--- src/rtl/mem_interface_unit.sv ---
// Memory-side responder for instruction-unit load/store requests: byte loads and
// two-beat 16-bit stores over a byte-wide req/ack memory port with a per-beat timeout.
module mem_interface_unit #(
    parameter int ADDR_W  = 14,
    parameter int TIMEOUT = 16
) (
    input  logic              clk,
    input  logic              reset_n,
    input  logic              load,
    input  logic              store,
    input  logic [ADDR_W-1:0] addr,
    input  logic [15:0]       result,
    output logic [7:0]        data,
    output logic              mem_done,
    output logic              err,
    output logic              mem_req,
    output logic              mem_we,
    output logic [ADDR_W-1:0] mem_addr,
    output logic [7:0]        mem_wdata,
    input  logic [7:0]        mem_rdata,
    input  logic              mem_ack
);

    localparam int CNT_W = $clog2(TIMEOUT + 1);

    localparam logic [2:0] IDLE    = 3'd0;
    localparam logic [2:0] RD      = 3'd1;
    localparam logic [2:0] WR_LO   = 3'd2;
    localparam logic [2:0] WR_HI   = 3'd3;
    localparam logic [2:0] DONE    = 3'd4;
    localparam logic [2:0] RELEASE = 3'd5;

    logic [2:0]       state;
    logic [CNT_W-1:0] cnt;
    logic [7:0]       res_hi;
    logic             beat_ack;
    logic             beat_to;
    logic             accept;

    assign accept   = (state == IDLE) && (load ^ store);
    assign beat_ack = mem_req && mem_ack;
    // The last wait cycle of a beat is the one where the count reaches TIMEOUT-1.
    assign beat_to  = !beat_ack && (cnt == CNT_W'(TIMEOUT - 1));

    // High store byte is only consumed after the low beat, so it needs no reset.
    always_ff @(posedge clk) begin
        if (accept) begin
            res_hi <= result[15:8];
        end
    end

    always_ff @(posedge clk or negedge reset_n) begin
        if (!reset_n) begin
            state     <= IDLE;
            data      <= 8'h00;
            mem_done  <= 1'b0;
            err       <= 1'b0;
            mem_req   <= 1'b0;
            mem_we    <= 1'b0;
            mem_addr  <= '0;
            mem_wdata <= 8'h00;
            cnt       <= '0;
        end else begin
            mem_done <= 1'b0;
            case (state)
                IDLE: begin
                    if (accept) begin
                        err       <= 1'b0;
                        mem_req   <= 1'b1;
                        mem_we    <= store;
                        mem_addr  <= addr;
                        mem_wdata <= result[7:0];
                        cnt       <= '0;
                        state     <= load ? RD : WR_LO;
                    end else if (load && store) begin
                        err      <= 1'b1;
                        mem_done <= 1'b1;
                        state    <= DONE;
                    end
                end
                RD: begin
                    if (beat_ack) begin
                        data     <= mem_rdata;
                        mem_req  <= 1'b0;
                        mem_done <= 1'b1;
                        state    <= DONE;
                    end else if (beat_to) begin
                        data     <= 8'hFF;
                        err      <= 1'b1;
                        mem_req  <= 1'b0;
                        mem_done <= 1'b1;
                        state    <= DONE;
                    end else begin
                        cnt <= cnt + 1'b1;
                    end
                end
                WR_LO: begin
                    // Back-to-back beat: req stays high, address/data advance.
                    if (beat_ack) begin
                        mem_addr  <= mem_addr + 1'b1;
                        mem_wdata <= res_hi;
                        cnt       <= '0;
                        state     <= WR_HI;
                    end else if (beat_to) begin
                        err      <= 1'b1;
                        mem_req  <= 1'b0;
                        mem_done <= 1'b1;
                        state    <= DONE;
                    end else begin
                        cnt <= cnt + 1'b1;
                    end
                end
                WR_HI: begin
                    if (beat_ack || beat_to) begin
                        err      <= beat_to;
                        mem_req  <= 1'b0;
                        mem_done <= 1'b1;
                        state    <= DONE;
                    end else begin
                        cnt <= cnt + 1'b1;
                    end
                end
                DONE: begin
                    state <= RELEASE;
                end
                RELEASE: begin
                    // A still-held level request must not retrigger a transfer.
                    if (!load && !store) begin
                        state <= IDLE;
                    end
                end
                default: begin
                    mem_req <= 1'b0;
                    state   <= IDLE;
                end
            endcase
        end
    end

endmodule

--- config.mk ---
export PLATFORM = ihp-sg13g2
export DESIGN_NAME = mem_interface_unit
export DESIGN_NICKNAME = d
export VERILOG_FILES = /design/src/rtl/mem_interface_unit.sv
export SDC_FILE = /design/constraint.sdc
export NUM_CORES = 1
export LEC_CHECK = 0
export ABC_AREA = 1
export BUFFER_PORTS_ARGS = -buffer_cell sg13g2_buf_2
export CAP_MARGIN = 20
export CORE_UTILIZATION = 40
export DETAILED_ROUTE_END_ITERATION = 10
export PLACE_DENSITY = 0.75
export SETUP_SLACK_MARGIN = 0.1
export SLEW_MARGIN = 20
export SYNTH_ARGS = -nofsm -noshare
export SYNTH_HDL_FRONTEND = slang
export SYNTH_SLANG_ARGS = --single-unit
export TNS_END_PERCENT = 30
--- constraint.sdc ---
create_clock -name clk -period 1.7 [get_ports clk]
set_clock_uncertainty 0.1 [all_clocks]
set_input_delay 0.17 -clock clk [delete_from_list [all_inputs] [get_ports clk]]
set_output_delay 0.17 -clock clk [all_outputs]
set_load 0.02 [all_outputs]
==> Word level (Yosys, flattened, before mapping) <==
Cells that the tools add are included.
{ "totals": {"input_bits": 43, "reg_bits": 50, "out_inout_bits": 34, "wordCells": 95} }
{ "op_classes": {"n_bitwise": 2, "addsub": 2, "mux": 42, "n_reduce_logical": 23, "n_eq_ne": 16} }
{ "ops": {"columns": ["op", "n"], "rows": [
  ["$mux W8", 4],
  ["$mux W14", 2],
  ["$pmux W14 S2", 1],
  ["$mux W5", 5],
  ["$mux W3", 7],
  ["$pmux W5 S4", 1],
  ["$pmux W3 S6", 1],
  ["$mux W1", 16],
  ["$ne A2 B2 Y1 const B", 8],
  ["$pmux W8 S2", 1],
  ["$add A14 B1 Y14 const B", 1],
  ["$reduce_and A4 Y1", 2],
  ["$eq A3 B2 Y1 const B", 2],
  ["$eq A3 B3 Y1 const B", 2],
  ["$reduce_and A3 Y1", 2],
  ["$add A5 B1 Y5 const B", 1],
  ["$eq A5 B4 Y1 const B", 1],
  ["$logic_and A1 B1 Y1", 5],
  ["$pmux W1 S5", 1],
  ["$reduce_and A5 Y1", 1],
  ["$pmux W1 S4", 1],
  ["$reduce_and A2 Y1", 2],
  ["$reduce_bool A2 Y1", 2],
  ["$reduce_bool A4 Y1", 1],
  ["12 further kinds", 15]
]} }

==> Depth between registers and ports, before layout <==
Gate-level depths: netlist of the first run.
{ "depth": {"depth_word": 6, "depth_mapped": 16} }

==> Worst setup path after synthesis of the first run <==
Ideal clock, no wire load.
{ "synth_path": {"path_kind": "register -> register", "start": "reg state[2]", "end": "reg mem_addr[13]", "path_buffers": 1, "path_slack_ns": 0.280, "setup_time_ns": 0.117, "t_required_ns": 1.483, "synth_period_minus_slack_ns": 1.420, "stages_incl_launch_ff": 15, "arrival_ns": 1.203, "cell_sequence": "dfrbpq_1 > nor2_2 > inv_2 > nor2_2 > inv_4 > nor2_2 > nor3_2 > nor2b_2 > inv_4 > nor2_2 > inv_4 > buf_8 > a21oi_2 > nand2_1 > nand2_1"} }
{ "synth_between": {"elab_chain_len": 4} }
{ "synth_lines": {"columns": ["item", "line", "text"], "rows": [
  ["start, declared", "33", "logic [2:0] state;"],
  ["start signal, assigned", "74", "state <= load ? RD : WR_LO;"],
  ["$logic_not A3 Y1", "40, 65", null],
  ["$logic_and A1 B1 Y1", "40", "assign accept = (state == IDLE) && (load ^ store);"],
  ["$ne A2 B2 Y1 (no source line)", null, null],
  ["$reduce_and A3 Y1 (no source line)", null, null],
  ["end signal, assigned", "71", "mem_addr <= addr;"],
  ["end signal, assigned", "100", "mem_addr <= mem_addr + 1'b1;"],
  ["end, declared", "18", "output logic [ADDR_W-1:0] mem_addr,"]
]} }
Several ways; a longest one is shown, not always the timed one.
A chain may end at the register's enable or synchronous reset.

==> Final worst setup path of the first run <==
{ "layout_path": {"start": "reg state[2]", "end": "reg mem_addr[6]"} }
Same word-level chain as after synthesis.

==> results.yml, run 1 <==
cts:
  clk_latency_ns: 0.23
  h-tree-depth: 3
  tritoncts: "done"
  cts_buffers: 9
  clk_pin_slew_ns: 0.05
  cts_buffer_depth: 2
  root_buffer: "buf_4"
  cts.sinks: 50
synth:
  ys_seq_area_share_pct: 51.40
  synth_top_area_share_pct: 51.40
  synthTopCellsByCount: "58 x inv_1, 50 x dfrbpq_1, 44 x nor2_1, 41 x a21oi_1, 38 x nand2_1"
  avgSynthCellArea_um2: 14.53
  synth.distinct_cells: 27
  yosysMostFrequentCell: "inv_1"
  synthFlopType: "dfrbpq_1"
  ys_warn_count: 1
  yosys.area.top_type: "dfrbpq_1"
  synth_cells: 328
  synth_area_leaders: "dfrbpq_1 51%, a21oi_1 7.8%, nor2_1 6.7%, inv_1 6.6%, nand2_1 5.8%"
  ys_seq_elements: 50
  syn_area_um2: 4766
grt:
  grt_util_all_layers_pct: 6.549
  grt_pass1_wl_um: 15850
  grt_pass1_vias: 2521
  grt_max_degree: 9
  antenna_found_initial: 0
  overflow: 0
hold_path:
  hold_path_class: "in -> reg"
worst_setup_path:
  cpPeakStageDelay_ns: 0.22
  crit_path_start_kind: "flop"
  crit_arrival_ns: 1.54
  critPathKind: "reg -> reg"
  worstPathRequired_ns: 1.72
  slowest_stage: "dfrbpq_2"
  worst_setup_path_end_kind: "flop"
  cp_max_fo: 8
  reg2reg_slack_ns: 0.18
  worstPathCellList: "nor2_2 > nand2_2 > inv_1 > nand2_1 > nand2_2 > nor3_2 > nor2b_2 > inv_4 > nor2_2 > buf_2 > o21ai_1 > a21o_1"
sta:
  post-route-min-period_ns: 1.518
  setup_slack_ns: 0.1819
  max_slew_margin_pct: 83.74
  slew_viol_final: 0
  tns_ns: 0
  final-setup-viol-count: 0
  fmax_mhz: 658.7
  tightest_slew_ns: 0.4076
  min_period_over_period_pct: 89.30
  drv_fanout: 0
  rsz0062_at_grt: "yes"
  timing.hold.ws_ns: 0.01229
  hold_viol: 0
floorplanning:
  die_h_um: 144.2
  pin_count: 77
  start_util_pct: 41.51
  core_um2: 11480
  taps: 0
  die_w_um: 144.2
  core.rowCount: 28
  fp.dieArea_um2: 20780
place:
  place.gp.congestion: 0.5221
  place_inst: 424
  dp_slack_ns: 0.05401
  place.port_buffers: 76
  post_dp_cell_area_um2: 5550
  dpl.hpwl_um: 7847
finish:
  fin_nets: 489
  final_area_um2: 5890
  fin_cells: 450
  final_layout_size_suffix_gt1_share_pct: 26.67
  nFillCells: 701
  syn2layout_area_growth_pct: 23.56
  num_antenna_cells: 0
pwr:
  power.density_nw_per_um2: 814.3
  ir_drop_v: 0.007525
  leakage_nw: 373.5
route:
  via_per_inst: 5.422
  routed_wirelength_um: 9828
  wire_per_inst_um: 21.84
  first_pass_iters: 4
  dr_total_vias: 2440
  ant_nets: 0
  drt_iter0_drc: 171
  drc: 0
job:
  drv_cap: 0
outcome:
  outcome: "finished clean"
-- final cells by class --
class / instances / area (µm²) / area share [%]
sequential: 50 / 2455 / 41.68
multi-input combinational: 202 / 1811 / 30.75
timing repair buffer: 109 / 1012 / 17.19
inverter: 66 / 390.1 / 6.624
clock buffer: 9 / 130.6 / 2.218
tie: 8 / 58.06 / 0.9858
clock inverter: 6 / 32.66 / 0.5545
-- cells by family (layout without fill, tap and decap cells) --
family | count (synthesis) | in the layout | share of synthesized area, %
DFF | 50 | 50 | 51.40
other | 1 | 8 | 0.1523
muxes | 1 | 1 | 0.3807
buffers and inverters | 75 | 190 | 10.62
and+or+nand+nor | 117 | 117 | 20.37
AOI/OAI and AO/OA | 84 | 84 | 17.08
-- worst max-delay path, delay by kind of cell (launching register included) --
kind | cells | cell delay, ns
flip-flops | 1 | 0.22
AO/OA/AOI/OAI | 2 | 0.20
buffers and inverters | 3 | 0.26
AND/OR/NAND/NOR | 7 | 0.61
-- power breakdown --
| group | switching [mW] | internal, mW |
|---|---|---|
| Sequential | 0.202 | 2.32 |
| Combinational | 1.11 | 0.701 |
| Clock | 0.258 | 0.206 |
| Total | 1.57 | 3.23 |
-- sequential cells by signal, indices dropped and copies added, names as in the netlist --
register and cells:
mem_addr 14, data 8, mem_wdata 8, res_hi 8, cnt 5, state 3, err 1, mem_done 1
mem_req 1, mem_we 1
-- metrics by stage --
stage / power [mW] / util (%)
6_report: 4.796 / 51.30
2_1_floorplan: 3.735 / -
3_5_place_dp: 4.279 / 48.34
5_1_grt: 5.136 / 51.30
3_3_place_gp: 4.216 / 48.34
4_1_cts: 4.766 / 49.92
-- worst paths after layout --
check                                     start                        to  cells after the start
hold / removal                        result[9]       res_hi[1]$_DFFE_PP_                      3
setup / recovery           state[2]$_DFFE_PN0P_   mem_addr[6]$_DFFE_PN0P_                     12
min in group asynchronous               reset_n      state[1]$_DFFE_PN0P_                      1
setup reg to reg           state[2]$_DFFE_PN0P_   mem_addr[6]$_DFFE_PN0P_                     12
hold reg to reg             res_hi[0]$_DFFE_PP_       res_hi[0]$_DFFE_PP_                      2
max in group asynchronous               reset_n  mem_wdata[6]$_DFFE_PN0P_                      3
-- metal layers --
metal	track usage (%)	up-vias	share of wire, %	wire [µm]
Metal5	0	-	0	0
Metal4	0	0	3.0	294
Metal3	9.836	45	44	4287
Metal2	17.29	1073	53	5246
Metal1	-	1322	-	-
-- cells in the final DEF (no fill, tap or decap), types with 7 or more instances in the layout --
master,synthesis,final
a21oi_1,41,41
a22oi_1,19,19
buf_1,4,21
buf_2,2,79
buf_4,0,11
dfrbpq_1,50,47
dlygate4sd3_1,0,7
inv_1,58,63
nand2_1,38,38
nor2_1,44,42
nor2_2,8,10
o21ai_1,20,20
tiehi,1,8
-- timing repair --
item                       4_1_cts  5_1_grt
hold buffers                     0        7
hold endpoints to repair         0        7
gates resized for setup          2       10
setup endpoints to repair       13       22
pin swaps                        1        1
setup buffers                    2        2
Note: power is estimated with default switching activity, not from simulation.
==> run 2, diff against run 1 <==
--- a/config.mk
+++ b/config.mk
@@ -10,9 +10,10 @@
 export CAP_MARGIN = 20
 export CORE_UTILIZATION = 40
 export DETAILED_ROUTE_END_ITERATION = 10
+export MAX_ROUTING_LAYER = Metal4
 export PLACE_DENSITY = 0.75
 export SETUP_SLACK_MARGIN = 0.1
-export SLEW_MARGIN = 20
+export SLEW_MARGIN = 0
 export SYNTH_ARGS = -nofsm -noshare
 export SYNTH_HDL_FRONTEND = slang
 export SYNTH_SLANG_ARGS = --single-unit
==> run 2 against run 1 <==
Sequential power is essentially flat. Sequential share of layout area did not move. Fmax up 0.58%. Core utilization unchanged. Cell count unchanged. Final area unchanged. Critical path depth did not move. Combinational power about the same. Register-to-register slack hardly changed. Die area stayed put. Total power decreased by 0.13%. Largest power group unchanged. Non-clock buffer count unchanged.
==> results.yml, run 2 (synthesized netlist as in run 1, its figures left out) <==
grt:
  grt_max_degree: 9
  grt_pass1_vias: 2539
  overflow: 0
  grt_util_all_layers_pct: 9.112
  antenna_found_initial: 0
  grt_pass1_wl_um: 15840
sta:
  tightest_slew_ns: 0.3885
  tns_ns: 0
  post-route-min-period_ns: 1.509
  final-setup-viol-count: 0
  max_slew_margin_pct: 84.50
  hold_viol: 0
  rsz0062_at_grt: "yes"
  setup_slack_ns: 0.1906
  drv_fanout: 0
  fmax_mhz: 662.5
  slew_viol_final: 0
  min_period_over_period_pct: 88.79
worst_setup_path:
  cpPeakStageDelay_ns: 0.22
  cp_max_fo: 8
  worst_setup_path_end_kind: "flop"
  path_delay_family: "simple AND/OR/NAND/NOR gates"
  crit_arrival_ns: 1.53
  crit_path_start_kind: "flop"
  slowest_stage: "dfrbpq_2"
  cp.buffers_inverters: 3
  critPathKind: "reg -> reg"
  worstPathCellList: "nor2_2 > nand2_2 > inv_1 > nand2_1 > nand2_2 > nor3_2 > nor2b_2 > inv_4 > nor2_2 > buf_2 > o21ai_1 > a21o_1"
  worstPathRequired_ns: 1.72
route:
  via_per_inst: 5.404
  wl_metal3_um: 4240
  dr_total_vias: 2432
  routed_wirelength_um: 9795
  wl_metal2_um: 5227
  drc: 0
  drt_iter0_drc: 211
  ant_nets: 0
  first_pass_iters: 4
  wire_per_inst_um: 21.77
  topRoutingLayerUsed: "Metal4"
  route.metal4.wl_um: 326
floorplanning:
  die_w_um: 144.2
  fp.dieArea_um2: 20780
  die_h_um: 144.2
  taps: 0
  pin_count: 77
  start_util_pct: 41.51
  core_um2: 11480
  core.rowCount: 28
finish:
  final_cell_mix: "79 x buf_2, 63 x inv_1, 47 x dfrbpq_1, 42 x nor2_1, 41 x a21oi_1"
  final_common_cell: "buf_2"
  fin_nets: 489
  num_antenna_cells: 0
  syn2layout_area_growth_pct: 23.56
  top_register: "mem_addr"
  nFillCells: 701
  final_area_um2: 5890
  largest_register_ffs: 14
  final_layout_size_suffix_gt1_share_pct: 26.67
place:
  dp_slack_ns: 0.05401
  place.gp.congestion: 0.6491
  post_dp_cell_area_um2: 5550
  place.port_buffers: 76
  dpl.hpwl_um: 7847
cts:
  cts_buffer_depth: 2
  root_buffer: "buf_4"
  cts.sinks: 50
  tritoncts: "done"
  clk_pin_slew_ns: 0.05
  h-tree-depth: 3
  clk_latency_ns: 0.23
  cts_buffers: 9
pwr:
  combPwrFrac_pct: 37.7
  p_seq_share_pct: 52.7
  clockPowerShare_pct: 9.7
  leakage_nw: 373.5
  power.density_nw_per_um2: 813.2
  p_sw_share_pct: 32.59
  ir_drop_v: 0.007527
  internal_power_mw: 3.228
  p_total_mw: 4.789
  power.switching_mw: 1.561
hold_path:
  hold_path_class: "in -> reg"
outcome:
  outcome: "finished clean"
job:
  drv_cap: 0
## run 2: cell counts in the layout (fill, tap and decap cells not counted)
Identical to the previous run, type by type.
## run 2: worst paths after layout
path	from	end	slack, ns	cells past startpoint
setup / recovery	state[0]$_DFFE_PN0P_	mem_addr[6]$_DFFE_PN0P_	0.19	12
hold / removal	result[9]	res_hi[1]$_DFFE_PP_	0.01	3
setup reg to reg	state[0]$_DFFE_PN0P_	mem_addr[6]$_DFFE_PN0P_	0.19	12
hold reg to reg	res_hi[0]$_DFFE_PP_	res_hi[0]$_DFFE_PP_	0.19	2
max in group asynchronous	reset_n	mem_wdata[5]$_DFFE_PN0P_	0.97	3
min in group asynchronous	reset_n	state[1]$_DFFE_PN0P_	0.06	1
## run 2: cell type report
| cell class | instances | area [µm²] | area share (%) |
|---|---|---|---|
| sequential | 50 | 2455 | 41.68 |
| multi-input combinational | 202 | 1811 | 30.75 |
| timing repair buffer | 109 | 1012 | 17.19 |
| inverter | 66 | 390.1 | 6.624 |
| clock buffer | 9 | 130.6 | 2.218 |
| tie | 8 | 58.06 | 0.9858 |
| clock inverter | 6 | 32.66 | 0.5545 |
## run 2: worst min-delay path, cell delays in order
cell	delay, ns
buf_2	0.06
nor2_1	0.06
a21oi_1	0.03
## run 2: timing repair
action / 4_1_cts / 5_1_grt
resized for setup: 2 / 10
hold buffers: 0 / 7
pin swaps: 1 / 1
endpoints found under the hold margin: 0 / 7
setup buffers: 2 / 2
setup endpoints to repair: 13 / 22
## run 2: power groups by stage
stage / clock (mW) / sequential, mW / combinational, mW
6_report: 0.464 / 2.52 / 1.80
3_5_place_dp: 0 / 2.54 / 1.74
4_1_cts: 0.482 / 2.52 / 1.76
2_1_floorplan: 0 / 2.71 / 1.02
3_3_place_gp: 0 / 2.54 / 1.68
5_1_grt: 0.533 / 2.57 / 2.03
## run 2: stage by stage
stage / hold slack, ns / util (%) / cells
2_1_floorplan: 0.1658 / - / 335
3_3_place_gp: 0.1775 / 48.34 / 424
3_5_place_dp: 0.1834 / 48.34 / 424
4_1_cts: 0.0004647 / 49.92 / 441
5_1_grt: 0.0009730 / 51.30 / 450
6_report: 0.01180 / 51.30 / 450
## run 2: routing by layer
layer | global-route usage, % | vias to the layer above
Metal5 | - | -
Metal4 | 0 | 0
Metal3 | 9.836 | 70
Metal2 | 17.27 | 1039
Metal1 | - | 1323
==> run 3, diff against run 2 <==
--- a/config.mk
+++ b/config.mk
@@ -8,10 +8,10 @@
 export ABC_AREA = 1
 export BUFFER_PORTS_ARGS = -buffer_cell sg13g2_buf_2
 export CAP_MARGIN = 20
-export CORE_UTILIZATION = 40
+export CORE_UTILIZATION = 35
 export DETAILED_ROUTE_END_ITERATION = 10
 export MAX_ROUTING_LAYER = Metal4
-export PLACE_DENSITY = 0.75
+export PLACE_DENSITY = 0.68
 export SETUP_SLACK_MARGIN = 0.1
 export SLEW_MARGIN = 0
 export SYNTH_ARGS = -nofsm -noshare
==> run 3 against run 2 <==
Core utilization shrank 5.8 points. Cell count grew 1.8%. Register-to-register slack is essentially flat. Critical endpoint is now mem_wdata[4]$_DFFE_PN0P_.
==> results.yml, run 3 (synthesized netlist as in run 1, its figures left out) <==
outcome:
  outcome: "finished clean"
cts:
  tritoncts: "done"
  clk_pin_slew_ns: 0.05
  clk_latency_ns: 0.23
  cts_buffer_depth: 2
  cts_buffers: 9
  cts.sinks: 50
  root_buffer: "buf_4"
  h-tree-depth: 3
route:
  first_pass_iters: 4
  route.metal4.wl_um: 173
  wl_metal2_um: 5646
  routed_wirelength_um: 10160
  drc: 0
  dr_total_vias: 2474
  drt_iter0_drc: 141
  wl_metal3_um: 4335
  ant_nets: 0
  wire_per_inst_um: 22.17
  via_per_inst: 5.402
job:
  drv_cap: 0
grt:
  grt_util_all_layers_pct: 8.360
  grt_pass1_wl_um: 16090
  grt_pass1_vias: 2535
  overflow: 0
  grt_max_degree: 9
  antenna_found_initial: 0
pwr:
  power.switching_mw: 1.580
  leakage_nw: 473.2
  p_seq_share_pct: 52.1
  power.density_nw_per_um2: 809.4
  combPwrFrac_pct: 38.3
  internal_power_mw: 3.272
  ir_drop_v: 0.009829
  clockPowerShare_pct: 9.6
  p_sw_share_pct: 32.56
worst_setup_path:
  r2r_cells: 13
  critPathKind: "reg -> reg"
  worstPathRequired_ns: 1.71
  crit_path_start_kind: "flop"
  crit_arrival_ns: 1.53
  worst_setup_path_end_kind: "flop"
  cp_max_fo: 8
finish:
  final_layout_size_suffix_gt1_share_pct: 26.42
  top_register: "mem_addr"
  num_antenna_cells: 0
  multiInputGateArea_um2: 1816
  utilization_pct: 45.51
  nFillCells: 834
  final-seq-area_um2: 2455
  fin_nets: 497
  syn2layout_area_growth_pct: 25.77
  final_common_cell: "buf_2"
  final_cell_mix: "77 x buf_2, 62 x inv_1, 47 x dfrbpq_1, 42 x nor2_1, 40 x a21oi_1"
  largest_register_ffs: 14
sta:
  timing.hold.ws_ns: 0.01392
  rsz0062_at_grt: "yes"
  final-setup-viol-count: 0
  post-route-min-period_ns: 1.520
  drv_fanout: 0
  tns_ns: 0
  slew_viol_final: 0
  min_period_over_period_pct: 89.39
  tightest_slew_ns: 0.4205
  max_slew_margin_pct: 83.23
  hold_viol: 0
  fmax_mhz: 658.1
place:
  place.gp.congestion: 0.6570
  dpl.hpwl_um: 7901
  place.port_buffers: 76
hold_path:
  hold_path_class: "in -> reg"
  whs_path_depth: 3
floorplanning:
  start_util_pct: 36.18
  taps: 0
  die_w_um: 151.7
  fp.dieArea_um2: 23010
  die_h_um: 151.7
  core.rowCount: 30
  core_um2: 13170
  pin_count: 77
## run 3: changes by cell type in the layout (fill, tap and decap cells not counted), sizes merged
cell,delta
buf,+5
dlygate4sd3,+3
## run 3: layer usage
| metal | GRT usage [%] | part of all wire, % | vias to the layer above |
|---|---|---|---|
| Metal1 | - | - | 1343 |
| Metal3 | 9.303 | 43 | 36 |
| Metal4 | 0 | 1.7 | 0 |
| Metal2 | 15.48 | 56 | 1095 |
| Metal5 | - | 0 | - |
## run 3: worst max-delay path, stage by stage, from the launching register on
cell and delay (ns):
dfrbpq_2 0.22, nor2_2 0.05, nand2_2 0.05, inv_1 0.05, nand2_1 0.07, nand2_2 0.08
nor3_2 0.07, nor2b_2 0.15, inv_4 0.05, nor2_2 0.12, buf_1 0.10, buf_1 0.15
nor2_1 0.07, a21oi_1 0.06
## run 3: cell type report
class | instances | share of cell area (%)
clock inverter | 6 | 0.5448
timing repair buffer | 117 | 18.52
sequential | 50 | 40.95
multi-input combinational | 202 | 30.30
inverter | 66 | 6.538
tie | 8 | 0.9685
clock buffer | 9 | 2.179
## run 3: what timing repair did
item                                    in CTS  in global routing
hold buffers                                 5                  5
setup buffers                                0                  9
gates cloned                                 0                  0
pin swaps                                    0                  1
resized for setup                            2                 11
hold endpoints to repair                     5                  5
endpoints found under the setup margin       4                 21
## run 3: final timing paths
path | from | end | slack (ns)
max | state[0]$_DFFE_PN0P_ | mem_wdata[4]$_DFFE_PN0P_ | 0.18
min in group asynchronous | reset_n | state[0]$_DFFE_PN0P_ | 0.05
max reg2reg | state[0]$_DFFE_PN0P_ | mem_wdata[4]$_DFFE_PN0P_ | 0.18
max in group asynchronous | reset_n | mem_addr[2]$_DFFE_PN0P_ | 0.95
min reg2reg | data[5]$_DFFE_PN0P_ | data[5]$_DFFE_PN0P_ | 0.19
min | result[12] | res_hi[4]$_DFFE_PP_ | 0.01
## run 3: power by group through the flow
stage                     Combinational, mW  Clock [mW]  Sequential [mW]
after floorplan                        1.02           0             2.71
after global placement                 1.70           0             2.54
after detailed placement               1.74           0             2.55
after CTS                              1.77       0.496             2.53
after global routing                   2.09       0.541             2.58
final                                  1.86       0.467             2.53
## run 3: through the flow
step | setup WS [ns] | cells | cell area, µm² | total power [mW]
after floorplan | 0.2804 | 335 | 4817 | 3.735
after global placement | 0.1541 | 424 | 5554 | 4.236
after detailed placement | 0.06815 | 424 | 5554 | 4.286
after CTS | 0.1090 | 444 | 5806 | 4.790
after global routing | 0.05056 | 458 | 5995 | 5.206
final | 0.1804 | 458 | 5995 | 4.852
